This run uses the IHP SG13G2 PDK with a modified .lib file. The gates' delay, capacitance and power values were changed, so the results differ from those of the original IHP SG13G2. The other PDK files (.lef, .gds, wire RC) are unchanged.

===== config.mk =====
export PLATFORM = ihp-sg13g2
export DESIGN_NAME = mmu_arbiter
export DESIGN_NICKNAME = d
export VERILOG_FILES = /design/src/rtl/mmu_arb_pkg.sv /design/src/rtl/mmu_arb_pick.sv /design/src/rtl/mmu_arbiter.sv
export SDC_FILE = /design/constraint.sdc
export NUM_CORES = 1
export LEC_CHECK = 0
export BUFFER_PORTS_ARGS = -buffer_cell sg13g2_buf_2
export CAP_MARGIN = 30
export CORE_UTILIZATION = 39
export DETAILED_ROUTE_END_ITERATION = 16
export GPL_TIMING_DRIVEN = 0
export LIB_FILES = /design/modified/sg13g2_stdcell_typ_1p20V_25C.lib
export PLACE_DENSITY = 0.91
export SYNTH_ARGS = -nofsm -noshare
export SYNTH_HDL_FRONTEND = slang
export SYNTH_SLANG_ARGS = --single-unit

===== constraint.sdc =====
create_clock -name clk -period 1.4 [get_ports clk]
set_input_delay 0.07 -clock clk [delete_from_list [all_inputs] [get_ports clk]]
set_output_delay 0.07 -clock clk [all_outputs]
set_load 0.02 [all_outputs]

===== src/rtl/mmu_arb_pkg.sv =====
`default_nettype none
// ============================================================================
// mmu_arb_pkg : shared types/constants for the MMU port arbiter   (rev 1.0)
// ============================================================================
package mmu_arb_pkg;

   typedef enum logic [2:0] {
      IDLE = 3'd0,
      I_AR = 3'd1,
      I_R  = 3'd2,
      D_AR = 3'd3,
      D_R  = 3'd4,
      D_AW = 3'd5,
      D_W  = 3'd6,
      D_B  = 3'd7
   } arb_state_t;

   // Bit positions of each requester class inside a one-hot grant vector
   localparam int unsigned CLS_I   = 0;
   localparam int unsigned CLS_DR  = 1;
   localparam int unsigned CLS_DW  = 2;
   localparam int unsigned NUM_CLS = 3;

   localparam logic [2:0] EXC_UNDEFINED = 3'b111;
   localparam logic [1:0] OKAY          = 2'b00;
   localparam logic [1:0] SLVERR        = 2'b10;

endpackage
`default_nettype wire


===== src/rtl/mmu_arb_pick.sv =====
`default_nettype none
// ============================================================================
// mmu_arb_pick : one-hot grant picker; round-robin under MMU_ARB_RR_EN (rev 1.0)
// ============================================================================
module mmu_arb_pick
   import mmu_arb_pkg::*;
(
   input  logic                 i_req_i,
   input  logic                 i_req_dr,
   input  logic                 i_req_dw,
   input  logic                 i_rr_ptr,
   output logic [NUM_CLS-1:0]   o_gnt
);

`ifdef MMU_ARB_RR_EN
   // i_rr_ptr high means ifetch was not the last class granted
   always_comb begin
      o_gnt = '0;
      if (i_rr_ptr && i_req_i)
         o_gnt[CLS_I] = 1'b1;
      else if (i_req_dr)
         o_gnt[CLS_DR] = 1'b1;
      else if (i_req_dw)
         o_gnt[CLS_DW] = 1'b1;
      else if (i_req_i)
         o_gnt[CLS_I] = 1'b1;
   end
`else
   logic w_unused_ptr;
   assign w_unused_ptr = i_rr_ptr;

   always_comb begin
      o_gnt = '0;
      if (i_req_dr)
         o_gnt[CLS_DR] = 1'b1;
      else if (i_req_dw)
         o_gnt[CLS_DW] = 1'b1;
      else if (i_req_i)
         o_gnt[CLS_I] = 1'b1;
   end
`endif

endmodule
`default_nettype wire


===== src/rtl/mmu_arbiter.sv =====
`default_nettype none
// ============================================================================
// mmu_arbiter : shares the MMU AXI-lite slave between ifetch and LSU (rev 1.0)
// Optional round-robin between ifetch and data classes: MMU_ARB_RR_EN
// ============================================================================
module mmu_arbiter
   import mmu_arb_pkg::*;
(
   input  logic        clk,
   input  logic        rstn,
   // ifetch
   input  logic [31:0] i_araddr,
   input  logic        i_arvalid,
   output logic        i_arready,
   output logic [31:0] i_rdata,
   output logic [1:0]  i_rresp,
   output logic        i_rvalid,
   input  logic        i_rready,
   output logic        i_exc,
   output logic [2:0]  i_exc_vec,
   // load/store
   input  logic [31:0] d_araddr,
   input  logic        d_arvalid,
   output logic        d_arready,
   output logic [31:0] d_rdata,
   output logic [1:0]  d_rresp,
   output logic        d_rvalid,
   input  logic        d_rready,
   input  logic [31:0] d_awaddr,
   input  logic        d_awvalid,
   output logic        d_awready,
   input  logic [31:0] d_wdata,
   input  logic [3:0]  d_wstrb,
   input  logic        d_wvalid,
   output logic        d_wready,
   output logic [1:0]  d_bresp,
   output logic        d_bvalid,
   input  logic        d_bready,
   output logic        d_exc,
   output logic [2:0]  d_exc_vec,
   // MMU side
   output logic [31:0] m_araddr,
   output logic        m_arvalid,
   input  logic        m_arready,
   input  logic [31:0] m_rdata,
   input  logic [1:0]  m_rresp,
   input  logic        m_rvalid,
   output logic        m_rready,
   output logic [31:0] m_awaddr,
   output logic        m_awvalid,
   input  logic        m_awready,
   output logic [31:0] m_wdata,
   output logic [3:0]  m_wstrb,
   output logic        m_wvalid,
   input  logic        m_wready,
   input  logic [1:0]  m_bresp,
   input  logic        m_bvalid,
   output logic        m_bready,
   output logic        is_instr,
   input  logic        throw_exception,
   input  logic [2:0]  exception_vec
);

   arb_state_t          r_state;
   arb_state_t          w_state_nxt;
   logic [NUM_CLS-1:0]  w_gnt;
   logic                r_rr_ptr;
   logic                r_i_arready;
   logic                r_d_arready;
   logic                r_d_awready;
   logic [31:0]         r_m_araddr;
   logic [31:0]         r_m_awaddr;
   logic                r_m_arvalid;
   logic                r_m_awvalid;
   logic                r_is_instr;

   mmu_arb_pick u_pick (
      .i_req_i  (i_arvalid),
      .i_req_dr (d_arvalid),
      .i_req_dw (d_awvalid),
      .i_rr_ptr (r_rr_ptr),
      .o_gnt    (w_gnt)
   );

   always_ff @(posedge clk) begin
      if (!rstn)
         r_state <= IDLE;
      else
         r_state <= w_state_nxt;
   end

   always_comb begin
      w_state_nxt = r_state;
      case (r_state)
         IDLE: begin
            if (w_gnt[CLS_I])
               w_state_nxt = I_AR;
            else if (w_gnt[CLS_DR])
               w_state_nxt = D_AR;
            else if (w_gnt[CLS_DW])
               w_state_nxt = D_AW;
         end
         I_AR: if (m_arready) w_state_nxt = I_R;
         D_AR: if (m_arready) w_state_nxt = D_R;
         I_R:  if (m_rvalid && i_rready) w_state_nxt = IDLE;
         D_R:  if (m_rvalid && d_rready) w_state_nxt = IDLE;
         D_AW: if (m_awready) w_state_nxt = D_W;
         D_W:  if (d_wvalid && m_wready) w_state_nxt = D_B;
         D_B:  if (m_bvalid && d_bready) w_state_nxt = IDLE;
         default: w_state_nxt = IDLE;
      endcase
   end

   // Grant-side registers; ready pulses default low so each lasts one cycle
   always_ff @(posedge clk) begin
      if (!rstn) begin
         r_i_arready <= 1'b0;
         r_d_arready <= 1'b0;
         r_d_awready <= 1'b0;
         r_m_araddr  <= '0;
         r_m_awaddr  <= '0;
         r_m_arvalid <= 1'b0;
         r_m_awvalid <= 1'b0;
         r_is_instr  <= 1'b0;
         r_rr_ptr    <= 1'b0;
      end else begin
         r_i_arready <= 1'b0;
         r_d_arready <= 1'b0;
         r_d_awready <= 1'b0;
         case (r_state)
            IDLE: begin
               if (w_gnt[CLS_I]) begin
                  r_i_arready <= 1'b1;
                  r_m_araddr  <= i_araddr;
                  r_m_arvalid <= 1'b1;
                  r_is_instr  <= 1'b1;
                  r_rr_ptr    <= 1'b0;
               end else if (w_gnt[CLS_DR]) begin
                  r_d_arready <= 1'b1;
                  r_m_araddr  <= d_araddr;
                  r_m_arvalid <= 1'b1;
                  r_rr_ptr    <= 1'b1;
               end else if (w_gnt[CLS_DW]) begin
                  r_d_awready <= 1'b1;
                  r_m_awaddr  <= d_awaddr;
                  r_m_awvalid <= 1'b1;
                  r_rr_ptr    <= 1'b1;
               end
            end
            I_AR, D_AR: if (m_arready) r_m_arvalid <= 1'b0;
            D_AW:       if (m_awready) r_m_awvalid <= 1'b0;
            I_R:        if (m_rvalid && i_rready) r_is_instr <= 1'b0;
            default: ;
         endcase
      end
   end

   assign i_arready = r_i_arready;
   assign d_arready = r_d_arready;
   assign d_awready = r_d_awready;
   assign m_araddr  = r_m_araddr;
   assign m_awaddr  = r_m_awaddr;
   assign m_arvalid = r_m_arvalid;
   assign m_awvalid = r_m_awvalid;
   assign is_instr  = r_is_instr;

   always_comb begin
      i_rdata   = '0;
      i_rresp   = '0;
      i_rvalid  = 1'b0;
      i_exc     = 1'b0;
      i_exc_vec = '0;
      d_rdata   = '0;
      d_rresp   = '0;
      d_rvalid  = 1'b0;
      d_wready  = 1'b0;
      d_bresp   = '0;
      d_bvalid  = 1'b0;
      d_exc     = 1'b0;
      d_exc_vec = '0;
      m_rready  = 1'b0;
      m_wdata   = '0;
      m_wstrb   = '0;
      m_wvalid  = 1'b0;
      m_bready  = 1'b0;
      case (r_state)
         I_R: begin
            i_rdata   = m_rdata;
            i_rresp   = m_rresp;
            i_rvalid  = m_rvalid;
            m_rready  = i_rready;
            i_exc     = throw_exception & m_rvalid;
            i_exc_vec = exception_vec;
         end
         D_R: begin
            d_rdata   = m_rdata;
            d_rresp   = m_rresp;
            d_rvalid  = m_rvalid;
            m_rready  = d_rready;
            d_exc     = throw_exception & m_rvalid;
            d_exc_vec = exception_vec;
         end
         D_W: begin
            m_wdata   = d_wdata;
            m_wstrb   = d_wstrb;
            m_wvalid  = d_wvalid;
            d_wready  = m_wready;
         end
         D_B: begin
            d_bresp   = m_bresp;
            d_bvalid  = m_bvalid;
            m_bready  = d_bready;
            d_exc     = throw_exception & m_bvalid;
            d_exc_vec = exception_vec;
         end
         default: ;
      endcase
   end

endmodule
`default_nettype wire


===== ihp-sg13g2_excerpts/config.mk =====
# From ihp-sg13g2/config.mk (excerpt)
# A value set with ?= is a default, which the design's own settings replace.
export DONT_USE_CELLS += \
sg13g2_lgcp_1 \
sg13g2_sighold \
sg13g2_slgcp_1 \
sg13g2_dfrbp_2
export MIN_ROUTING_LAYER    ?= Metal2
export MAX_ROUTING_LAYER    ?= Metal5

===== ihp-sg13g2_excerpts/tech.lef =====
# From ihp-sg13g2/lef/sg13g2_tech.lef (excerpt)
LAYER Metal1
  TYPE ROUTING ;
  DIRECTION HORIZONTAL ;
  PITCH 0.42 ;
  WIDTH 0.16 ;
END Metal1
LAYER Metal2
  TYPE ROUTING ;
  DIRECTION VERTICAL ;
  PITCH 0.48 ;
  WIDTH 0.20 ;
END Metal2
LAYER Metal3
  TYPE ROUTING ;
  DIRECTION HORIZONTAL ;
  PITCH 0.42 ;
  WIDTH 0.20 ;
END Metal3
LAYER Metal4
  TYPE ROUTING ;
  DIRECTION VERTICAL ;
  PITCH 0.48 ;
  WIDTH 0.20 ;
END Metal4
LAYER Metal5
  TYPE ROUTING ;
  DIRECTION HORIZONTAL ;
  PITCH 0.42 ;
  WIDTH 0.20 ;
END Metal5
# From ihp-sg13g2/lef/sg13g2_stdcell.lef (excerpt)
SITE CoreSite
  CLASS CORE ;
  SIZE 0.48 BY 3.78 ;
END CoreSite

===== ihp-sg13g2_excerpts/setRC.tcl =====
# From ihp-sg13g2/setRC.tcl (excerpt)
# Resistance in kohm and capacitance in pF, per um of wire. Final timing uses extracted values instead.
set_layer_rc -layer Metal2 -resistance 2.53519E-03 -capacitance 1.69121E-04
set_layer_rc -layer Metal3 -resistance 1.54329E-03 -capacitance 1.82832E-04
set_layer_rc -layer Metal4 -resistance 6.31424E-04 -capacitance 1.66454E-04
set_layer_rc -layer Metal5 -resistance 6.84051E-04 -capacitance 8.57431E-05
set_wire_rc -signal -resistance 2.07259E-03 -capacitance 1.73072E-04
set_wire_rc -clock -resistance 2.48603E-03 -capacitance 1.44812E-04

===== ihp-sg13g2_excerpts/modified/cells.lib =====
/* modified .lib: these are not the original PDK's values */
/* An excerpt, not the whole library; the values are the modified ones that the flow read. It holds,
   for a selection of cell families, the type with the most total area after synthesis of the first
   run. Some cells of the worst setup path after layout of the first run are included. Some of that
   path's arcs have their delay table, with only the index points near the path's slews and loads.
   Further tables are examples, with their first few index points only. Other cells, attributes and
   tables are omitted. */
/* /design/modified/sg13g2_stdcell_typ_1p20V_25C.lib (modified) */
library (sg13g2_stdcell_typ_1p20V_25C) {
  delay_model : table_lookup;
  capacitive_load_unit (1,pf);
  leakage_power_unit : "1pW";
  time_unit : "1ns";
  voltage_unit : "1V";
  input_threshold_pct_fall : 50;
  input_threshold_pct_rise : 50;
  nom_voltage : 1.2;
  output_threshold_pct_fall : 50;
  output_threshold_pct_rise : 50;
  slew_lower_threshold_pct_fall : 20;
  slew_lower_threshold_pct_rise : 20;
  slew_upper_threshold_pct_fall : 80;
  slew_upper_threshold_pct_rise : 80;
  power_lut_template (POWER_7x7ds1) {
    variable_1 : input_transition_time;
    variable_2 : total_output_net_capacitance;
  }
  lu_table_template (TIMING_DELAY_7x7ds1) {
    variable_1 : input_net_transition;
    variable_2 : total_output_net_capacitance;
  }
  power_lut_template (passive_POWER_7x1ds1) {
    variable_1 : input_transition_time;
  }
  cell (sg13g2_a21oi_1) {
    area : 9.072;
    cell_leakage_power : 121.346;
    pin (Y) {
      direction : "output";
      function : "!((A1*A2)+B1)";
      timing () {
        related_pin : "A1";
        timing_sense : negative_unate;
        timing_type : combinational;
        cell_rise (TIMING_DELAY_7x7ds1) {
          index_1 ("0.0186, 0.0966");
          index_2 ("0.001, 0.0234, 0.039");
          values ( \
            "0.0408119, 0.155472, 0.2338", \
            "0.0632036, 0.183711, 0.262409" \
          );
        }
      }
    }
    pin (A1) {
      direction : "input";
      capacitance : 0.00301392;
      rise_capacitance : 0.00298592;
      fall_capacitance : 0.00304192;
    }
    pin (A2) {
      direction : "input";
      capacitance : 0.00304949;
      rise_capacitance : 0.00309582;
      fall_capacitance : 0.00300316;
    }
    pin (B1) {
      direction : "input";
      capacitance : 0.00287829;
      rise_capacitance : 0.0029488;
      fall_capacitance : 0.00280779;
    }
  }
  cell (sg13g2_and2_1) {
    area : 9.072;
    cell_leakage_power : 165.132;
    pin (X) {
      direction : "output";
      function : "(A*B)";
      timing () {
        related_pin : "A";
        timing_sense : positive_unate;
        timing_type : combinational;
        cell_rise (TIMING_DELAY_7x7ds1) {
          index_1 ("0.0186, 0.0966, 0.174");
          index_2 ("0.001, 0.0234, 0.039");
          values ( \
            "0.0749162, 0.152643, 0.202027", \
            "0.111291, 0.190117, 0.239415", \
            "0.13516, 0.21492, 0.264474" \
          );
        }
      }
      internal_power () {
        related_pin : "B";
        rise_power (POWER_7x7ds1) {
          index_1 ("0.0186, 0.0966");
          index_2 ("0.001, 0.0234");
          values ( \
            "0.00818467, 0.00860622", \
            "0.00792645, 0.00830381" \
          );
        }
      }
    }
    pin (A) {
      direction : "input";
      capacitance : 0.00259341;
      rise_capacitance : 0.00259526;
      fall_capacitance : 0.00259155;
    }
    pin (B) {
      direction : "input";
      capacitance : 0.00258684;
      rise_capacitance : 0.00264129;
      fall_capacitance : 0.00253239;
    }
  }
  cell (sg13g2_buf_2) {
    area : 9.072;
    pin (X) {
      direction : "output";
      function : "A";
      timing () {
        related_pin : "A";
        timing_sense : positive_unate;
        timing_type : combinational;
        cell_rise (TIMING_DELAY_7x7ds1) {
          index_1 ("0.0966, 0.174");
          index_2 ("0.001, 0.0468");
          values ( \
            "0.137457, 0.242143", \
            "0.173068, 0.279931" \
          );
        }
      }
    }
    pin (A) {
      direction : "input";
      capacitance : 0.00264545;
      rise_capacitance : 0.00268963;
      fall_capacitance : 0.00260128;
    }
  }
  cell (sg13g2_buf_8) {
    area : 23.5872;
    cell_leakage_power : 491.81;
    pin (X) {
      direction : "output";
      function : "A";
      timing () {
        related_pin : "A";
        timing_sense : positive_unate;
        timing_type : combinational;
        cell_rise (TIMING_DELAY_7x7ds1) {
          index_1 ("0.0186, 0.0966");
          index_2 ("0.001, 0.1872");
          values ( \
            "0.0821295, 0.189205", \
            "0.137707, 0.246512" \
          );
        }
        cell_fall (TIMING_DELAY_7x7ds1) {
          index_1 ("0.0186, 0.0966");
          index_2 ("0.001, 0.1872, 0.312");
          values ( \
            "0.09267, 0.189018, 0.241524", \
            "0.147291, 0.245418, 0.298012" \
          );
        }
      }
    }
    pin (A) {
      direction : "input";
      capacitance : 0.00865144;
      rise_capacitance : 0.00879594;
      fall_capacitance : 0.00850695;
    }
  }
  cell (sg13g2_dfrbpq_1) {
    area : 48.9888;
    cell_leakage_power : 495.201;
    pin (Q) {
      direction : "output";
      function : "IQ";
    }
    pin (CLK) {
      direction : "input";
      capacitance : 0.00285277;
      rise_capacitance : 0.00305843;
      fall_capacitance : 0.00261283;
      internal_power () {
        rise_power (passive_POWER_7x1ds1) {
          index_1 ("0.0186, 0.0966");
          values ( \
            "0.0125934, 0.012153" \
          );
        }
      }
    }
    pin (D) {
      direction : "input";
      capacitance : 0.00146221;
      rise_capacitance : 0.00145182;
      fall_capacitance : 0.00147261;
    }
    pin (RESET_B) {
      direction : "input";
      capacitance : 0.00523926;
      rise_capacitance : 0.00524949;
      fall_capacitance : 0.00523073;
    }
    ff (IQ,IQN) {
      clear : "RESET_B'";
      clocked_on : "CLK";
      next_state : "D";
    }
  }
  cell (sg13g2_dfrbpq_2) {
    area : 50.8032;
    pin (Q) {
      direction : "output";
      function : "IQ";
      timing () {
        related_pin : "CLK";
        timing_sense : non_unate;
        timing_type : rising_edge;
        cell_fall (TIMING_DELAY_7x7ds1) {
          index_1 ("0.0186, 0.0966");
          index_2 ("0.001, 0.0468");
          values ( \
            "0.185144, 0.254378", \
            "0.226854, 0.296008" \
          );
        }
      }
    }
    pin (CLK) {
      direction : "input";
      capacitance : 0.00286243;
      rise_capacitance : 0.00306844;
      fall_capacitance : 0.00262208;
    }
    pin (D) {
      direction : "input";
      capacitance : 0.00146598;
      rise_capacitance : 0.00145573;
      fall_capacitance : 0.00147624;
    }
    pin (RESET_B) {
      direction : "input";
      capacitance : 0.00528464;
      rise_capacitance : 0.00529531;
      fall_capacitance : 0.00527575;
    }
    ff (IQ,IQN) {
      clear : "RESET_B'";
      clocked_on : "CLK";
      next_state : "D";
    }
  }
  cell (sg13g2_inv_1) {
    area : 5.4432;
    cell_leakage_power : 80.6441;
    pin (Y) {
      direction : "output";
      function : "!(A)";
      timing () {
        related_pin : "A";
        timing_sense : negative_unate;
        timing_type : combinational;
        cell_rise (TIMING_DELAY_7x7ds1) {
          index_1 ("0.0186, 0.0966, 0.174");
          index_2 ("0.001, 0.0234, 0.039");
          values ( \
            "0.0250889, 0.103574, 0.156327", \
            "0.0485967, 0.155402, 0.210257", \
            "0.0603403, 0.196457, 0.257709" \
          );
        }
      }
    }
    pin (A) {
      direction : "input";
      capacitance : 0.0031542;
      rise_capacitance : 0.00321112;
      fall_capacitance : 0.00309728;
    }
  }
  cell (sg13g2_mux2_1) {
    area : 18.144;
    cell_leakage_power : 172.437;
    pin (X) {
      direction : "output";
      function : "(!S*A0)+(S*A1)";
      timing () {
        related_pin : "A0";
        timing_sense : positive_unate;
        timing_type : combinational;
        cell_rise (TIMING_DELAY_7x7ds1) {
          index_1 ("0.0186, 0.0966");
          index_2 ("0.001, 0.0234, 0.039");
          values ( \
            "0.0715415, 0.135491, 0.175688", \
            "0.103701, 0.167952, 0.208236" \
          );
        }
      }
      internal_power () {
        related_pin : "S";
        rise_power (POWER_7x7ds1) {
          index_1 ("0.0186, 0.0966, 0.174");
          index_2 ("0.001, 0.0234");
          values ( \
            "0.00880447, 0.00917365", \
            "0.00871587, 0.00906633", \
            "0.0086856, 0.00896739" \
          );
        }
      }
    }
    pin (A0) {
      direction : "input";
      capacitance : 0.00339227;
      rise_capacitance : 0.00344407;
      fall_capacitance : 0.00334046;
    }
    pin (A1) {
      direction : "input";
      capacitance : 0.00351922;
      rise_capacitance : 0.00357082;
      fall_capacitance : 0.00346763;
    }
    pin (S) {
      direction : "input";
      capacitance : 0.00616138;
      rise_capacitance : 0.00621784;
      fall_capacitance : 0.00610492;
    }
  }
  cell (sg13g2_nand2b_1) {
    area : 9.072;
    cell_leakage_power : 104.181;
    pin (Y) {
      direction : "output";
      function : "!(!A_N*B)";
      timing () {
        related_pin : "A_N";
        timing_sense : positive_unate;
        timing_type : combinational;
        cell_rise (TIMING_DELAY_7x7ds1) {
          index_1 ("0.0186, 0.0966, 0.174");
          index_2 ("0.001, 0.0234");
          values ( \
            "0.0546944, 0.123441", \
            "0.0897132, 0.159059", \
            "0.111799, 0.181779" \
          );
        }
      }
    }
    pin (A_N) {
      direction : "input";
      capacitance : 0.00280272;
      rise_capacitance : 0.00284012;
      fall_capacitance : 0.00276533;
    }
    pin (B) {
      direction : "input";
      capacitance : 0.00378171;
      rise_capacitance : 0.00392964;
      fall_capacitance : 0.0036338;
    }
  }
  cell (sg13g2_nor2_1) {
    area : 7.2576;
    cell_leakage_power : 87.8989;
    pin (Y) {
      direction : "output";
      function : "!(A+B)";
    }
    pin (A) {
      direction : "input";
      capacitance : 0.00258458;
      rise_capacitance : 0.00256035;
      fall_capacitance : 0.0026088;
    }
    pin (B) {
      direction : "input";
      capacitance : 0.0024812;
      rise_capacitance : 0.00254385;
      fall_capacitance : 0.00241854;
    }
  }
  cell (sg13g2_nor3_2) {
    area : 16.3296;
    pin (Y) {
      direction : "output";
      function : "!(A+B+C)";
      timing () {
        related_pin : "A";
        timing_sense : negative_unate;
        timing_type : combinational;
        cell_rise (TIMING_DELAY_7x7ds1) {
          index_1 ("0.0186, 0.0966");
          index_2 ("0.001, 0.0468");
          values ( \
            "0.0844827, 0.332161", \
            "0.114817, 0.365264" \
          );
        }
      }
    }
    pin (A) {
      direction : "input";
      capacitance : 0.00489574;
      rise_capacitance : 0.00483982;
      fall_capacitance : 0.00495165;
    }
    pin (B) {
      direction : "input";
      capacitance : 0.00488903;
      rise_capacitance : 0.00488763;
      fall_capacitance : 0.00489042;
    }
    pin (C) {
      direction : "input";
      capacitance : 0.00473607;
      rise_capacitance : 0.00488168;
      fall_capacitance : 0.00459046;
    }
  }
  cell (sg13g2_o21ai_1) {
    area : 9.072;
    cell_leakage_power : 110.177;
    pin (Y) {
      direction : "output";
      function : "!((A1+A2)*B1)";
      timing () {
        related_pin : "A1";
        timing_sense : negative_unate;
        timing_type : combinational;
        cell_rise (TIMING_DELAY_7x7ds1) {
          index_1 ("0.0186, 0.0966");
          index_2 ("0.001, 0.0234");
          values ( \
            "0.0655047, 0.219154", \
            "0.0934413, 0.250911" \
          );
        }
      }
    }
    pin (A1) {
      direction : "input";
      capacitance : 0.00404586;
      rise_capacitance : 0.00415702;
      fall_capacitance : 0.0039347;
    }
    pin (A2) {
      direction : "input";
      capacitance : 0.00400872;
      rise_capacitance : 0.00423305;
      fall_capacitance : 0.00378439;
    }
    pin (B1) {
      direction : "input";
      capacitance : 0.00385156;
      rise_capacitance : 0.00395954;
      fall_capacitance : 0.00374357;
    }
  }
  cell (sg13g2_or4_1) {
    area : 14.5152;
    cell_leakage_power : 136.52;
    pin (X) {
      direction : "output";
      function : "(A+B+C+D)";
      timing () {
        related_pin : "A";
        timing_sense : positive_unate;
        timing_type : combinational;
        cell_rise (TIMING_DELAY_7x7ds1) {
          index_1 ("0.0186, 0.0966, 0.174");
          index_2 ("0.001, 0.0234, 0.039");
          values ( \
            "0.05404, 0.109753, 0.145101", \
            "0.088504, 0.144094, 0.179454", \
            "0.112319, 0.168898, 0.204129" \
          );
        }
      }
    }
    pin (A) {
      direction : "input";
      capacitance : 0.00230319;
      rise_capacitance : 0.00231491;
      fall_capacitance : 0.00229147;
    }
    pin (B) {
      direction : "input";
      capacitance : 0.00222246;
      rise_capacitance : 0.0022537;
      fall_capacitance : 0.00219123;
    }
    pin (C) {
      direction : "input";
      capacitance : 0.00219331;
      rise_capacitance : 0.00223868;
      fall_capacitance : 0.00214794;
    }
    pin (D) {
      direction : "input";
      capacitance : 0.00212024;
      rise_capacitance : 0.00221305;
      fall_capacitance : 0.00202743;
    }
  }
  cell (sg13g2_tiehi) {
    area : 7.2576;
    cell_leakage_power : 42.3883;
    pin (L_HI) {
      direction : "output";
      function : "1";
    }
  }
}

The following results are with the modified .lib, not the original.
Word-level counts from Yosys, hierarchy flattened --
Index checks and enable logic that the tools add are counted.
Word-level totals: bits in registers 73, bits of input ports 186
Cells by class: equality and inequality tests 21, multiplexer cells 52, bitwise logic cells 6, reduce and logical (&&, ||, !) cells 20
Operator list (number):
- $mux 32 | 5
- $mux 3 | 12
- $mux 1 | 25
- $pmux 3 s8 | 1
- $ne 2x2->1 const B | 10
- $eq 3x3->1 const B | 4
- $pmux 1 s2 | 5
- $reduce_and 8->1 | 1
- $reduce_bool 2->1 | 4
- $eq 3x2->1 const B | 2
- $mux 2 | 3
- $reduce_and 3->1 | 2
- $reduce_and 5->1 | 1
- $logic_and 1x1->1 | 4
- $mux 4 | 1
- $ne 2x1->1 const B | 2
- $ne 4x1->1 const B | 1
- $not 1->1 | 4
- $reduce_and 2->1 | 2
- $reduce_and 4->1 | 1
- $reduce_or 2->1 | 2
- $reduce_or 4->1 | 1
- $eq 3x1->1 const B | 1
- $logic_not 3->1 | 1
- other kinds (3) | 4

Depth between registers and ports, before layout --
Gate-level depths: netlist of the first run.
depth after elaboration 6, gate-level depth with buffers 8

Modules after synthesis --
Synthesis of the first run repeated with hierarchy kept, for this count alone.
Second synthesis, totals: cell total of the unflattened synthesis 574, area, all modules 8607.4 um^2
By module, submodules not included:
- mmu_arbiter | instances 1, cells each 570, area an instance 8563.9 um^2, sequential area each 3625.2 um^2
- mmu_arb_pick | instances 1, cells each 4, area an instance 43.5 um^2, sequential area each 0.0 um^2

Worst setup path after synthesis of the first run --
OpenSTA, ideal clock, no wires.
kind register to register, start register r_state[2], end register r_m_awaddr[10] (netlist: m_awaddr[10]), setup time 132 ps, arrival 1249 ps, required time 1268 ps, setup slack 19 ps, cell stages (with the launch flop) 8, path buffers 3, clock period less this slack 1381 ps, cells stage by stage dfrbpq_1 > buf_16 > nor3_2 > nand3_1 > buf_8 > buf_16 > mux2_1 > and2_1
Between the ends: longest elaborated chain between the ends 2
RTL lines:
- start, declared | RTL line mmu_arbiter.sv:64 | arb_state_t r_state;
- start signal, assigned | RTL line mmu_arbiter.sv:89 | r_state <= w_state_nxt;
- $logic_not 3->1 | RTL line mmu_arbiter.sv:130 | case (r_state)
- $reduce_and 4->1 (no line)
- end signal, assigned | RTL line mmu_arbiter.sv:145 | r_m_awaddr <= d_awaddr;
- end, declared | RTL line mmu_arbiter.sv:72 | logic [31:0] r_m_awaddr;
No other way between the ends. A chain may end at the register's enable or synchronous reset.

Final worst setup path of the first run --
start register r_state[0], end output i_rdata[16]
Between the ends: longest elaborated chain between the ends 2
RTL lines:
- $eq 3x2->1 | RTL line mmu_arbiter.sv:186 | case (r_state)
- $mux 32 | RTL line mmu_arbiter.sv:186
- end, declared | RTL line mmu_arbiter.sv:15 | output logic [31:0] i_rdata,
No other way between the ends.

Cells and area after synthesis of the first run, for the excerpt's cell types --
Cells by type:
- dfrbpq_1 | number 73, area of all instances 3576.2 um^2
- and2_1 | number 152, area of all instances 1378.9 um^2
- mux2_1 | number 65, area of all instances 1179.4 um^2
- o21ai_1 | number 39, area of all instances 353.8 um^2
- nand2b_1 | number 35, area of all instances 317.5 um^2
- nor2_1 | number 38, area of all instances 275.8 um^2
- buf_8 | number 10, area of all instances 235.9 um^2
- buf_2 | number 9, area of all instances 81.6 um^2
- a21oi_1 | number 7, area of all instances 63.5 um^2
- nor3_2 | number 3, area of all instances 49.0 um^2
- inv_1 | number 7, area of all instances 38.1 um^2
- or4_1 | number 1, area of all instances 14.5 um^2
- tiehi | number 1, area of all instances 7.3 um^2
- other types (14) | number 47, area of all instances 584.2 um^2
- total | number 487, area of all instances 8155.7 um^2

Cell delays on the worst setup path of the routed design of the first run --
Extracted parasitics: loads include the wires, and delays are computed at the effective capacitance, not at the whole load.
Launch: kind register to output, launch clock arrival 0.4525 ns
Arc by arc:
- dfrbpq_2 | arc CLK->Q, transitions rise->fall, input wire delay 0.0000 ns, input transition 0.0463 ns, output load 0.0195 pF, cell delay 0.2277 ns, output arrival 0.6802 ns
- buf_8 | arc A->X, transitions fall->fall, input wire delay 0.0003 ns, input transition 0.0472 ns, output load 0.0224 pF, cell delay 0.1238 ns, output arrival 0.8043 ns
- buf_16 | arc A->X, transitions fall->fall, input wire delay 0.0003 ns, input transition 0.0360 ns, output load 0.0276 pF, cell delay 0.1119 ns, output arrival 0.9165 ns
- nor3_2 | arc A->Y, transitions fall->rise, input wire delay 0.0005 ns, input transition 0.0318 ns, output load 0.0159 pF, cell delay 0.1702 ns, output arrival 1.0871 ns
- buf_2 | arc A->X, transitions rise->rise, input wire delay 0.0002 ns, input transition 0.1614 ns, output load 0.0207 pF, cell delay 0.2129 ns, output arrival 1.3002 ns
- buf_8 | arc A->X, transitions rise->rise, input wire delay 0.0004 ns, input transition 0.0824 ns, output load 0.0625 pF, cell delay 0.1631 ns, output arrival 1.4637 ns
- buf_16 | arc A->X, transitions rise->rise, input wire delay 0.0007 ns, input transition 0.0659 ns, output load 0.0457 pF, cell delay 0.1286 ns, output arrival 1.5930 ns
- buf_16 | arc A->X, transitions rise->rise, input wire delay 0.0015 ns, input transition 0.0395 ns, output load 0.0430 pF, cell delay 0.1092 ns, output arrival 1.7037 ns
- and2_1 | arc A->X, transitions rise->rise, input wire delay 0.0005 ns, input transition 0.0369 ns, output load 0.0157 pF, cell delay 0.1345 ns, output arrival 1.8387 ns
- buf_8 | arc A->X, transitions rise->rise, input wire delay 0.0004 ns, input transition 0.0843 ns, output load 0.0264 pF, cell delay 0.1436 ns, output arrival 1.9827 ns
At the end point: arrival 1.9834 ns, required time 1.3300 ns, setup slack -0.6534 ns

The following results are with the modified .lib, not the original.
==> metrics.csv, run 1 <==
stage,metric,value,unit
route,Antenna Violating Nets Remaining,0,
floorplanning,Placeable Area,20100,sq um
worst_setup_path,WP buf/inv,7,
timing,fmax,487,MHz
synth,largest cells by area after synthesis,"dfrbpq_1, and2_1, mux2_1, o21ai_1, nand2b_1",
route,top sig layer,Metal5,
worst_setup_path,crit-path max FO,8,
timing,Slew @ Worst Pin,445,ps
clocking,clk slew on worst S/H paths,50,ps
timing,final setup fails,191,
worst_setup_path,"Critical Path, Cell by Cell",buf_8 -> buf_16 -> nor3_2 -> buf_2 -> buf_8 -> buf_16 -> buf_16 -> and2_1 -> buf_8,
floorplanning,row cnt,37,
worst_setup_path,startpoint types,register,
floorplanning,I/O pin total,377,
clocking,Clock Tree Buf Depth,2,
route,WL final,45600,microns
timing,period utilization,147,%
clocking,CTS H-tree lvls,4,
placement,Detail Placement HPWL,23800,microns
final_layout,Finished Layout Cells,1154,
timing,Slew headroom,82.3,%
synth,main flop type after synthesis,dfrbpq_1,
timing,max-fanout violation count,1,
global_routing,Total GRT Usage,16.9,%
timing,Final WS setup,-653,ps
route,WL/cell,39.5,microns
synth,"FF+latch count, synth",73,
global_routing,first-pass GRT wire length,57700,microns
final_layout,ratio of cells with drive above 1 in the final layout,45.6,%
min_path,Hold Path Class,primary input to register,
timing,hold slack,41.8,ps
worst_setup_path,CP max stage delay,230,ps
clocking,CTS buffer count,17,
flow_run,Max-cap violations,0,
floorplanning,Die Span Y,180,microns
route,vias per std cell,5.96,
route,Iter 0 DRT Violations,877,
worst_setup_path,Setup CP Type,register to primary output,
floorplanning,initial core utilization,40.5,%
placement,Post-Place Cell Area,12300,sq um
power,Pleak,322,nW
floorplanning,die area,32300,sq um
synth,Netlist cell types,27,
placement,I/O Buffers,375,
run_status,failing checks,"max-fanout violations, negative setup slack",
synth,yosys warns,1,
timing,max-slew violation count,0,
synth,share of the synthesized area in the top cell type,43.8,%
clocking,CTS Sinks,73,
global_routing,total grt overflow,0,
route,DRC,0,
timing,Final Hold Viols,0,
route,Metal4 Wirelength,4820,microns
power,VDD IR max,11.6,mV
route,routed length on Metal2,22300,microns
global_routing,initial antenna violation count,0,
worst_setup_path,Worst setup EP type,primary output,
placement,placed cell count,969,
worst_setup_path,slowest CP cell,dfrbpq_2,
floorplanning,n_taps,0,
final_layout,Nets,1335,
synth,cells after synthesis,487,
clocking,Worst-Skew Late Latency,460,ps
worst_setup_path,crit path DAT,1980,ps
synth,sequential area share after synthesis,43.8,%
route,Vias,6873,
power,Design Power,0.0145,W
worst_setup_path,cell family with the largest share of critical-path delay,buffers and inverters,
timing,Final Skew,5.24,ps
final_layout,fin area,18500,sq um
route,First-pass DRT Iterations,5,
final_layout,Area Overhead vs Synth,127,%
synth,syn avg cell area,16.7,sq um
clocking,CTS tree,done,
run_status,outcome,finished with violations,
timing,minimum clock period,2050,ps
worst_setup_path,WP data required,1330,ps
synth,Post-Syn Area,8160,sq um
power,pwr/cell area,784,nW/um^2
final_layout,antenna diode count,0,
synth,post-synth top area cell,dfrbpq_1,
clocking,root buffer selected by CTS,buf_8,
route,Metal3 routed WL,18500,microns
timing,RSZ-0062 raised after global routing,true,
global_routing,vias in the first global route,6445,
placement,GPL Wtd Cong,0.705,
global_routing,largest net degree at the start of global routing,17,
floorplanning,die width,180,microns
==> what timing repair did <==
action                                 in CTS  in global routing
setup buffers                              53                 20
pin swaps                                 107                 17
gates resized for setup                   240                 81
endpoints found under the hold margin      69                  1
setup endpoints to repair                 190                194
hold buffers                              103                  2
==> cells in the mapped netlist (2+ instances only) <==
| cell | count |
|---|---|
| a21oi_1 | 7 |
| a22oi_1 | 2 |
| and2_1 | 152 |
| and3_1 | 4 |
| buf_1 | 13 |
| buf_16 | 4 |
| buf_2 | 9 |
| buf_4 | 2 |
| buf_8 | 10 |
| dfrbpq_1 | 73 |
| inv_1 | 7 |
| mux2_1 | 65 |
| nand2_1 | 6 |
| nand2b_1 | 35 |
| nand3_1 | 2 |
| nand4_1 | 2 |
| nor2_1 | 38 |
| nor2b_1 | 6 |
| nor3_1 | 2 |
| nor3_2 | 3 |
| o21ai_1 | 39 |
==> cells by family after synthesis <==
logic type | share of synthesized area, %
AOI/OAI and AO/OA | 5.54
buffers and inverters | 8.10
DFF | 43.8
muxes | 14.5
other | 0.0890
and+or+nand+nor | 28.0
==> flip-flops by register name, indices dropped and copies added, names as in the netlist <==
signal     flops
m_awaddr      32
r_state        3
m_araddr      32
i_arready      1
m_awvalid      1
d_awready      1
m_arvalid      1
is_instr       1
d_arready      1
==> metrics by stage <==
step,worst slack (ps),utilization (%),setup TNS (ps)
floorplan,19.5,-,0
global placement,-146,60.0,-8610
detailed placement,-1070,61.2,-110880
CTS,-491,88.8,-67720
global route,-727,92.0,-112400
finish,-653,92.0,-96140
==> placed cells by master, fill, tap and decap left out, types with 3 or more instances in the layout <==
master           n
nor2b_1          6
and2_1         121
nor2_1          30
tiehi           73
nand2b_1        35
inv_4            3
dfrbpq_1        70
mux2_1          65
buf_2          283
buf_16          56
and2_2          31
o21ai_1         39
dlygate4sd3_1  105
buf_1           49
buf_8          131
and3_1           3
nor3_2           4
inv_1           10
a21oi_1          5
dfrbpq_2         3
nor2_2           8
nand2_1          5
==> worst min-delay path, delay by kind of cell <==
| kind | cells | cell delay [ps] |
|---|---|---|
| buffers and inverters | 2 | 250 |
| and+or+nand+nor | 1 | 130 |
==> power by group <==
group          switching (W)  internal, W
clock               0.000769      0.00197
sequential          0.000199      0.00396
combinational        0.00309      0.00452
==> path summary, 6_finish.rpt <==
check                               start                         to  slack (ps)  cells past startpoint
hold reg to reg    m_awvalid$_SDFFE_PN0P_     m_awvalid$_SDFFE_PN0P_         380                      2
hold / removal                  d_arvalid       d_awready$_SDFF_PP0_          40                      3
setup reg to reg  r_state[0]$_SDFFE_PN0P_  m_araddr[30]$_SDFFE_PN0P_        -600                     13
setup / recovery  r_state[0]$_SDFFE_PN0P_                i_rdata[16]        -650                      9
==> layer usage <==
layer | track usage (%) | vias up
Metal1 | - | 2910
Metal2 | 44.2 | 3345
Metal3 | 23.8 | 608
Metal4 | 2.08 | 10
Metal5 | 0 | -
==> final cells by class <==
| cell class | instances | area, sq um |
|---|---|---|
| Clock buffer | 17 | 749 |
| Clock inverter | 7 | 38.1 |
| Fill cell | 430 | 1620 |
| Buffer | 35 | 925 |
| Inverter | 7 | 56.2 |
| Sequential cell | 73 | 3580 |
| Timing Repair Buffer | 574 | 8620 |
| Tie cell | 73 | 530 |
| Multi-Input combinational cell | 368 | 4020 |
Power figures use the tool's default switching activity.
==> run 2: changes to the inputs <==
- CTS_BUF_LIST: not set -> sg13g2_buf_16
The following results are with the modified .lib, not the original.
==> metrics.csv, run 2 (same netlist as run 1, synthesis figures left out) <==
stage,metric,value,unit,change
route,Metal4 Wirelength,2400,microns,-50%
placement,Post-Place Cell Area,12300,sq um,unchanged
worst_setup_path,WP data required,1330,ps,about the same
worst_setup_path,crit-path most repeated cell,buf_16,,
worst_setup_path,Setup CP Type,register to primary output,,
worst_setup_path,critical path depth,8,,-1
clocking,clk slew on worst S/H paths,40,ps,about the same
final_layout,Finished Layout Cells,1050,,-9.0%
timing,period utilization,133,%,-13 points
route,DRC,0,,unchanged
final_layout,FILL cells,601,,+40%
timing,fmax,536,MHz,+10%
final_layout,ratio of cells with drive above 1 in the final layout,49.9,%,+4.3 points
worst_setup_path,cell family with the largest share of critical-path delay,buffers and inverters,,
route,Metal3 routed WL,16800,microns,-9.1%
run_status,outcome,finished with violations,,
floorplanning,I/O pin total,377,,unchanged
route,First-pass DRT Iterations,5,,unchanged
final_layout,"commonest non-fill, non-tap cell in the layout",buf_2,,
timing,Slew @ Worst Pin,421,ps,-23.8 ps
floorplanning,row cnt,37,,unchanged
route,WL/cell,36.2,microns,-8.5%
final_layout,most frequent cells in the layout,"buf_2, buf_8, and2_1",,
floorplanning,Placeable Area,20100,sq um,unchanged
global_routing,initial antenna violation count,0,,unchanged
worst_setup_path,crit path DAT,1800,ps,-180 ps
route,Antenna Violating Nets Remaining,0,,unchanged
flow_run,Max-cap violations,0,,unchanged
route,Iter 0 DRT Violations,524,,-40%
global_routing,first-pass GRT wire length,48200,microns,-16%
min_path,Hold Crit Depth,3,,unchanged
global_routing,vias in the first global route,5838,,-9.4%
worst_setup_path,R2R cell count,12,,-1
global_routing,largest net degree at the start of global routing,17,,unchanged
timing,final setup fails,191,,unchanged
timing,Final WS setup,-466,ps,+187 ps
route,routed length on Metal2,18700,microns,-16%
floorplanning,Die Span Y,180,microns,unchanged
min_path,Hold Path Class,primary input to register,,
clocking,CTS Sinks,73,,unchanged
final_layout,Nets,1231,,-7.8%
clocking,CTS H-tree lvls,4,,unchanged
final_layout,antenna diode count,0,,unchanged
power,pwr/cell area,834,nW/um^2,+6.4%
worst_setup_path,startpoint types,register,,
worst_setup_path,WP buf/inv,5,,-2
power,Pleak,366,nW,+14%
final_layout,fin area,16800,sq um,-9.5%
global_routing,Total GRT Usage,13.9,%,-3.0 points
worst_setup_path,"Critical Path, Cell by Cell",buf_8 -> nand2b_1 -> nor2_2 -> buf_16 -> buf_16 -> buf_16 -> and2_1 -> buf_8,,
route,vias per std cell,5.54,,-6.9%
worst_setup_path,slowest CP cell,dfrbpq_2,,
run_status,failing checks,"max-fanout violations, negative setup slack",,
worst_setup_path,CP max stage delay,210,ps,-20 ps
floorplanning,die width,180,microns,unchanged
timing,RSZ-0062 raised after global routing,true,,
placement,I/O Buffers,375,,unchanged
clocking,CTS buffer count,17,,unchanged
floorplanning,initial core utilization,40.5,%,unchanged
timing,max-slew violation count,0,,unchanged
floorplanning,n_taps,0,,unchanged
placement,GPL Wtd Cong,0.705,,unchanged
timing,minimum clock period,1870,ps,-187 ps
timing,Final Hold Viols,0,,unchanged
final_layout,Area Overhead vs Synth,106,%,
placement,Placement Setup Slack,-1070,ps,unchanged
global_routing,total grt overflow,0,,unchanged
clocking,Clock Tree Buf Depth,2,,unchanged
route,WL final,38000,microns,-17%
floorplanning,die area,32300,sq um,unchanged
clocking,root buffer selected by CTS,buf_16,,
timing,Final TNS setup,-58410,ps,"+37,730 ps"
placement,Detail Placement HPWL,23800,microns,unchanged
placement,placed cell count,969,,unchanged
worst_setup_path,Worst setup EP type,primary output,,
timing,max-fanout violation count,1,,unchanged
clocking,CTS tree,done,,
worst_setup_path,crit-path max FO,8,,unchanged
clocking,Worst-Skew Late Latency,330,ps,-130 ps
timing,Final Skew,3.32,ps,-1.92 ps
power,VDD IR max,15.7,mV,+35%
timing,Slew headroom,83.2,%,+0.95 points
power,Design Power,0.0140,W,-3.7%
route,Vias,5819,,-15%
run 2: metal layers:
layer	vias to the layer above	part of all wire (%)	GRT usage, %
Metal1	2702	-	-
Metal2	2754	49	34.2
Metal3	346	44	22.1
Metal4	17	6.3	0.505
Metal5	-	0.36	0
run 2: worst reg2reg max path, stage delays in order (launching register included):
cell and delay, ps:
dfrbpq_2 210, buf_8 130, buf_1 120, nor3_2 150
buf_1 170, o21ai_1 90, buf_8 160, buf_16 130
buf_16 120, buf_16 120, nand2b_1 50, o21ai_1 90
nor2_2 90
run 2: final cells by class:
type,instances,area (sq um),area share [%]
clock buffer,17,771,4.60
tie,73,530,3.16
buffer,34,887,5.29
clock inverter,7,38.1,0.227
timing repair buffer,471,6860,40.9
inverter,7,63.5,0.379
multi-input combinational,368,4030,24.0
sequential,73,3580,21.4
run 2: per-stage QoR:
stage                     hold WS (ps)  utilization, %
final                             1.68            83.2
after global routing              18.0            83.2
after CTS                         2.58            80.4
after detailed placement           307            61.2
after global placement             306            60.0
after floorplan                    172               -
run 2: final timing paths:
path,to,slack [ps],startpoint
max reg2reg,m_araddr[12]$_SDFFE_PN0P_,-390,r_state[1]$_SDFFE_PN0P_
min,m_araddr[1]$_SDFFE_PN0P_,2,rstn
min reg2reg,m_awvalid$_SDFFE_PN0P_,340,m_awvalid$_SDFFE_PN0P_
max,d_rdata[22],-470,r_state[1]$_SDFFE_PN0P_
run 2: timing repair:
action | in CTS | in global routing
cloned | 0 | 0
setup endpoints to repair | 190 | 194
hold buffers | 1 | 0
setup buffers | 55 | 21
pin swaps | 95 | 21
resized for setup | 239 | 85
hold endpoints to repair | 1 | 0
run 2: power breakdown:
group / total [W] / internal [W] / switching [W]
logic: 0.00711 / 0.00423 / 0.00288
registers: 0.00415 / 0.00397 / 0.000177
clock network: 0.00272 / 0.00199 / 0.000728
==> run 3: changes to the inputs <==
- CORE_MARGIN: not set -> 20
The following results are with the modified .lib, not the original.
==> metrics.csv, run 3 (same netlist as run 1, synthesis figures left out) <==
stage,metric,value,unit,change
global_routing,Total GRT Usage,13.1,%,-0.76 points
power,Pleak,375,nW,+2.3%
final_layout,area of the multi-input gates,4010,sq um,-0.59%
timing,Slew @ Worst Pin,398,ps,-22.7 ps
worst_setup_path,Worst setup EP type,primary output,,
floorplanning,initial core utilization,40.5,%,unchanged
floorplanning,Die Span Y,185,microns,+2.8%
route,Metal4 Wirelength,1970,microns,-18%
worst_setup_path,crit-path max FO,8,,unchanged
global_routing,Metal3 usage in global routing,21.5,%,-0.69 points
worst_setup_path,r2r setup slk,-320,ps,+70 ps
route,Vias,5663,,-2.7%
final_layout,fin area,16300,sq um,-2.5%
floorplanning,n_taps,0,,unchanged
clocking,Worst-Skew Late Latency,330,ps,about the same
final_layout,fin util,81.2,%,-2.1 points
floorplanning,Placeable Area,20100,sq um,unchanged
placement,GPL Wtd Cong,0.711,,+0.94%
run_status,failing checks,"max-fanout violations, negative setup slack",,
final_layout,ratio of cells with drive above 1 in the final layout,48.7,%,-1.2 points
timing,Final Skew,3.83,ps,+0.515 ps
clocking,Clock Tree Buf Depth,2,,unchanged
final_layout,Nets,1223,,-0.65%
clocking,root buffer selected by CTS,buf_16,,
global_routing,Metal2 GRT Util,32.1,%,-2.0 points
floorplanning,die area,34100,sq um,+5.6%
placement,I/O Buffers,375,,unchanged
route,vias per std cell,5.43,,-1.9%
route,Iter 0 DRT Violations,426,,-19%
timing,Final WS setup,-588,ps,-122 ps
floorplanning,I/O pin total,377,,unchanged
min_path,Hold Path Class,primary input to register,,
route,Metal3 routed WL,16900,microns,+0.59%
placement,Placement Setup Slack,-991,ps,+80.0 ps
worst_setup_path,"Critical Path, Cell by Cell",buf_8 -> buf_16 -> nor3_2 -> buf_2 -> buf_8 -> buf_16 -> buf_16 -> and2_1 -> buf_8,,
global_routing,largest net degree at the start of global routing,17,,unchanged
placement,Detail Placement HPWL,24500,microns,+2.9%
global_routing,first-pass GRT wire length,47900,microns,-0.67%
global_routing,vias in the first global route,5634,,-3.5%
power,VDD IR max,10.1,mV,-35%
global_routing,total grt overflow,0,,unchanged
final_layout,FILL cells,648,,+7.8%
clocking,CTS H-tree lvls,4,,unchanged
power,switching power,0.00364,W,-3.9%
global_routing,GRT busiest layer,Metal2,,
timing,Final Hold Viols,0,,unchanged
power,switching fraction of total power,27.0,%,-0.028 points
timing,max-slew violation count,0,,unchanged
timing,fmax,503,MHz,-6.1%
run_status,outcome,finished with violations,,
floorplanning,row cnt,37,,unchanged
clocking,CTS Sinks,73,,unchanged
final_layout,Area Overhead vs Synth,100,%,
final_layout,antenna diode count,0,,unchanged
route,WL final,36900,microns,-3.0%
timing,minimum clock period,1990,ps,+122 ps
worst_setup_path,slowest CP cell,buf_2,,
timing,period utilization,142,%,+8.7 points
flow_run,Max-cap violations,0,,unchanged
global_routing,initial antenna violation count,0,,unchanged
worst_setup_path,startpoint types,register,,
final_layout,most frequent cells in the layout,"buf_2, buf_8, and2_1",,
worst_setup_path,WP data required,1330,ps,about the same
placement,Post-Place Cell Area,12300,sq um,unchanged
floorplanning,die width,185,microns,+2.8%
route,Antenna Violating Nets Remaining,0,,unchanged
power,combinational power share,49.2,%,-1.7 points
route,DRC,0,,unchanged
power,Seq pwr share,30.7,%,+1.0 points
route,routed length on Metal2,18000,microns,-3.9%
global_routing,GRT Metal4 Usage,0.107,%,-0.40 points
final_layout,Reg area,3580,sq um,about the same
timing,Slew headroom,84.1,%,+0.90 points
power,Int Power,0.00981,W,-3.8%
timing,RSZ-0062 raised after global routing,true,,
clocking,CTS tree,done,,
worst_setup_path,Setup CP Type,register to primary output,,
route,WL/cell,35.4,microns,-2.3%
worst_setup_path,CP max stage delay,240,ps,+30 ps
clocking,clk slew on worst S/H paths,40,ps,about the same
timing,max-fanout violation count,1,,unchanged
route,First-pass DRT Iterations,4,,-1
clocking,CTS buffer count,17,,unchanged
final_layout,"commonest non-fill, non-tap cell in the layout",buf_2,,
timing,final setup fails,190,,-0.52%
worst_setup_path,crit path DAT,1920,ps,+120 ps
power,Clock power frac,20.1,%,+0.7 points
power,pwr/cell area,823,nW/um^2,-1.4%
==> run 3: changes by cell type in the layout (fill, tap and decap cells not counted), moves of 7 or more <==
cell,before,now
nor2_1,29,36
buf_8,136,147
nor2_2,9,2
buf_2,279,272
buf_16,52,39
==> run 3: power groups by stage <==
stage	sequential (W)	combinational (W)	clock, W
after global routing	0.00415	0.00688	0.00284
final	0.00413	0.00661	0.00271
after detailed placement	0.00416	0.00403	0
after CTS	0.00412	0.00580	0.00273
after global placement	0.00413	0.00382	0
after floorplan	0.00439	0.00224	0
==> run 3: layout make-up <==
| class | instances | share of cell area, % |
|---|---|---|
| buffer | 34 | 4.94 |
| tie | 73 | 3.24 |
| clock inverter | 7 | 0.233 |
| sequential | 73 | 21.9 |
| timing repair buffer | 463 | 40.1 |
| clock buffer | 17 | 4.72 |
| inverter | 7 | 0.344 |
| multi-input combinational | 368 | 24.5 |
==> run 3: through the flow <==
stage          setup TNS, ps  hold WS [ps]  total power [W]  cells
2_1_floorplan              0           172          0.00663    559
3_3_place_gp           -7300           306          0.00796    934
3_5_place_dp         -106680           319          0.00819    969
4_1_cts               -43100          14.2           0.0127   1027
5_1_grt               -81650          12.9           0.0139   1042
6_report              -67200          9.57           0.0134   1042
==> run 3: critical path: cells and delay by family, from the launching register on <==
kind	cells	cell delay, ps
DFF	1	220
and+or+nand+nor	2	340
buffers and inverters	7	1020
==> run 3: worst paths after layout <==
path	from	to	cells past startpoint
max	r_state[0]$_SDFFE_PN0P_	i_rdata[22]	9
min	rstn	m_araddr[0]$_SDFFE_PN0P_	3
max reg2reg	r_state[0]$_SDFFE_PN0P_	m_araddr[26]$_SDFFE_PN0P_	10
min reg2reg	m_arvalid$_SDFFE_PN0P_	m_arvalid$_SDFFE_PN0P_	2
==> run 3: layer usage <==
layer | vias up | share of wire, %
Metal4 | 6 | 5.3
Metal1 | 2677 | -
Metal2 | 2699 | 49
Metal3 | 281 | 46
Metal5 | - | 0.12
==> run 3: timing repair <==
action,4_1_cts,5_1_grt
endpoints found under the setup margin,190,192
pin swaps,105,22
setup buffers,36,25
hold buffers,2,0
resized for setup,216,69
cloned,0,0
hold endpoints to repair,2,0
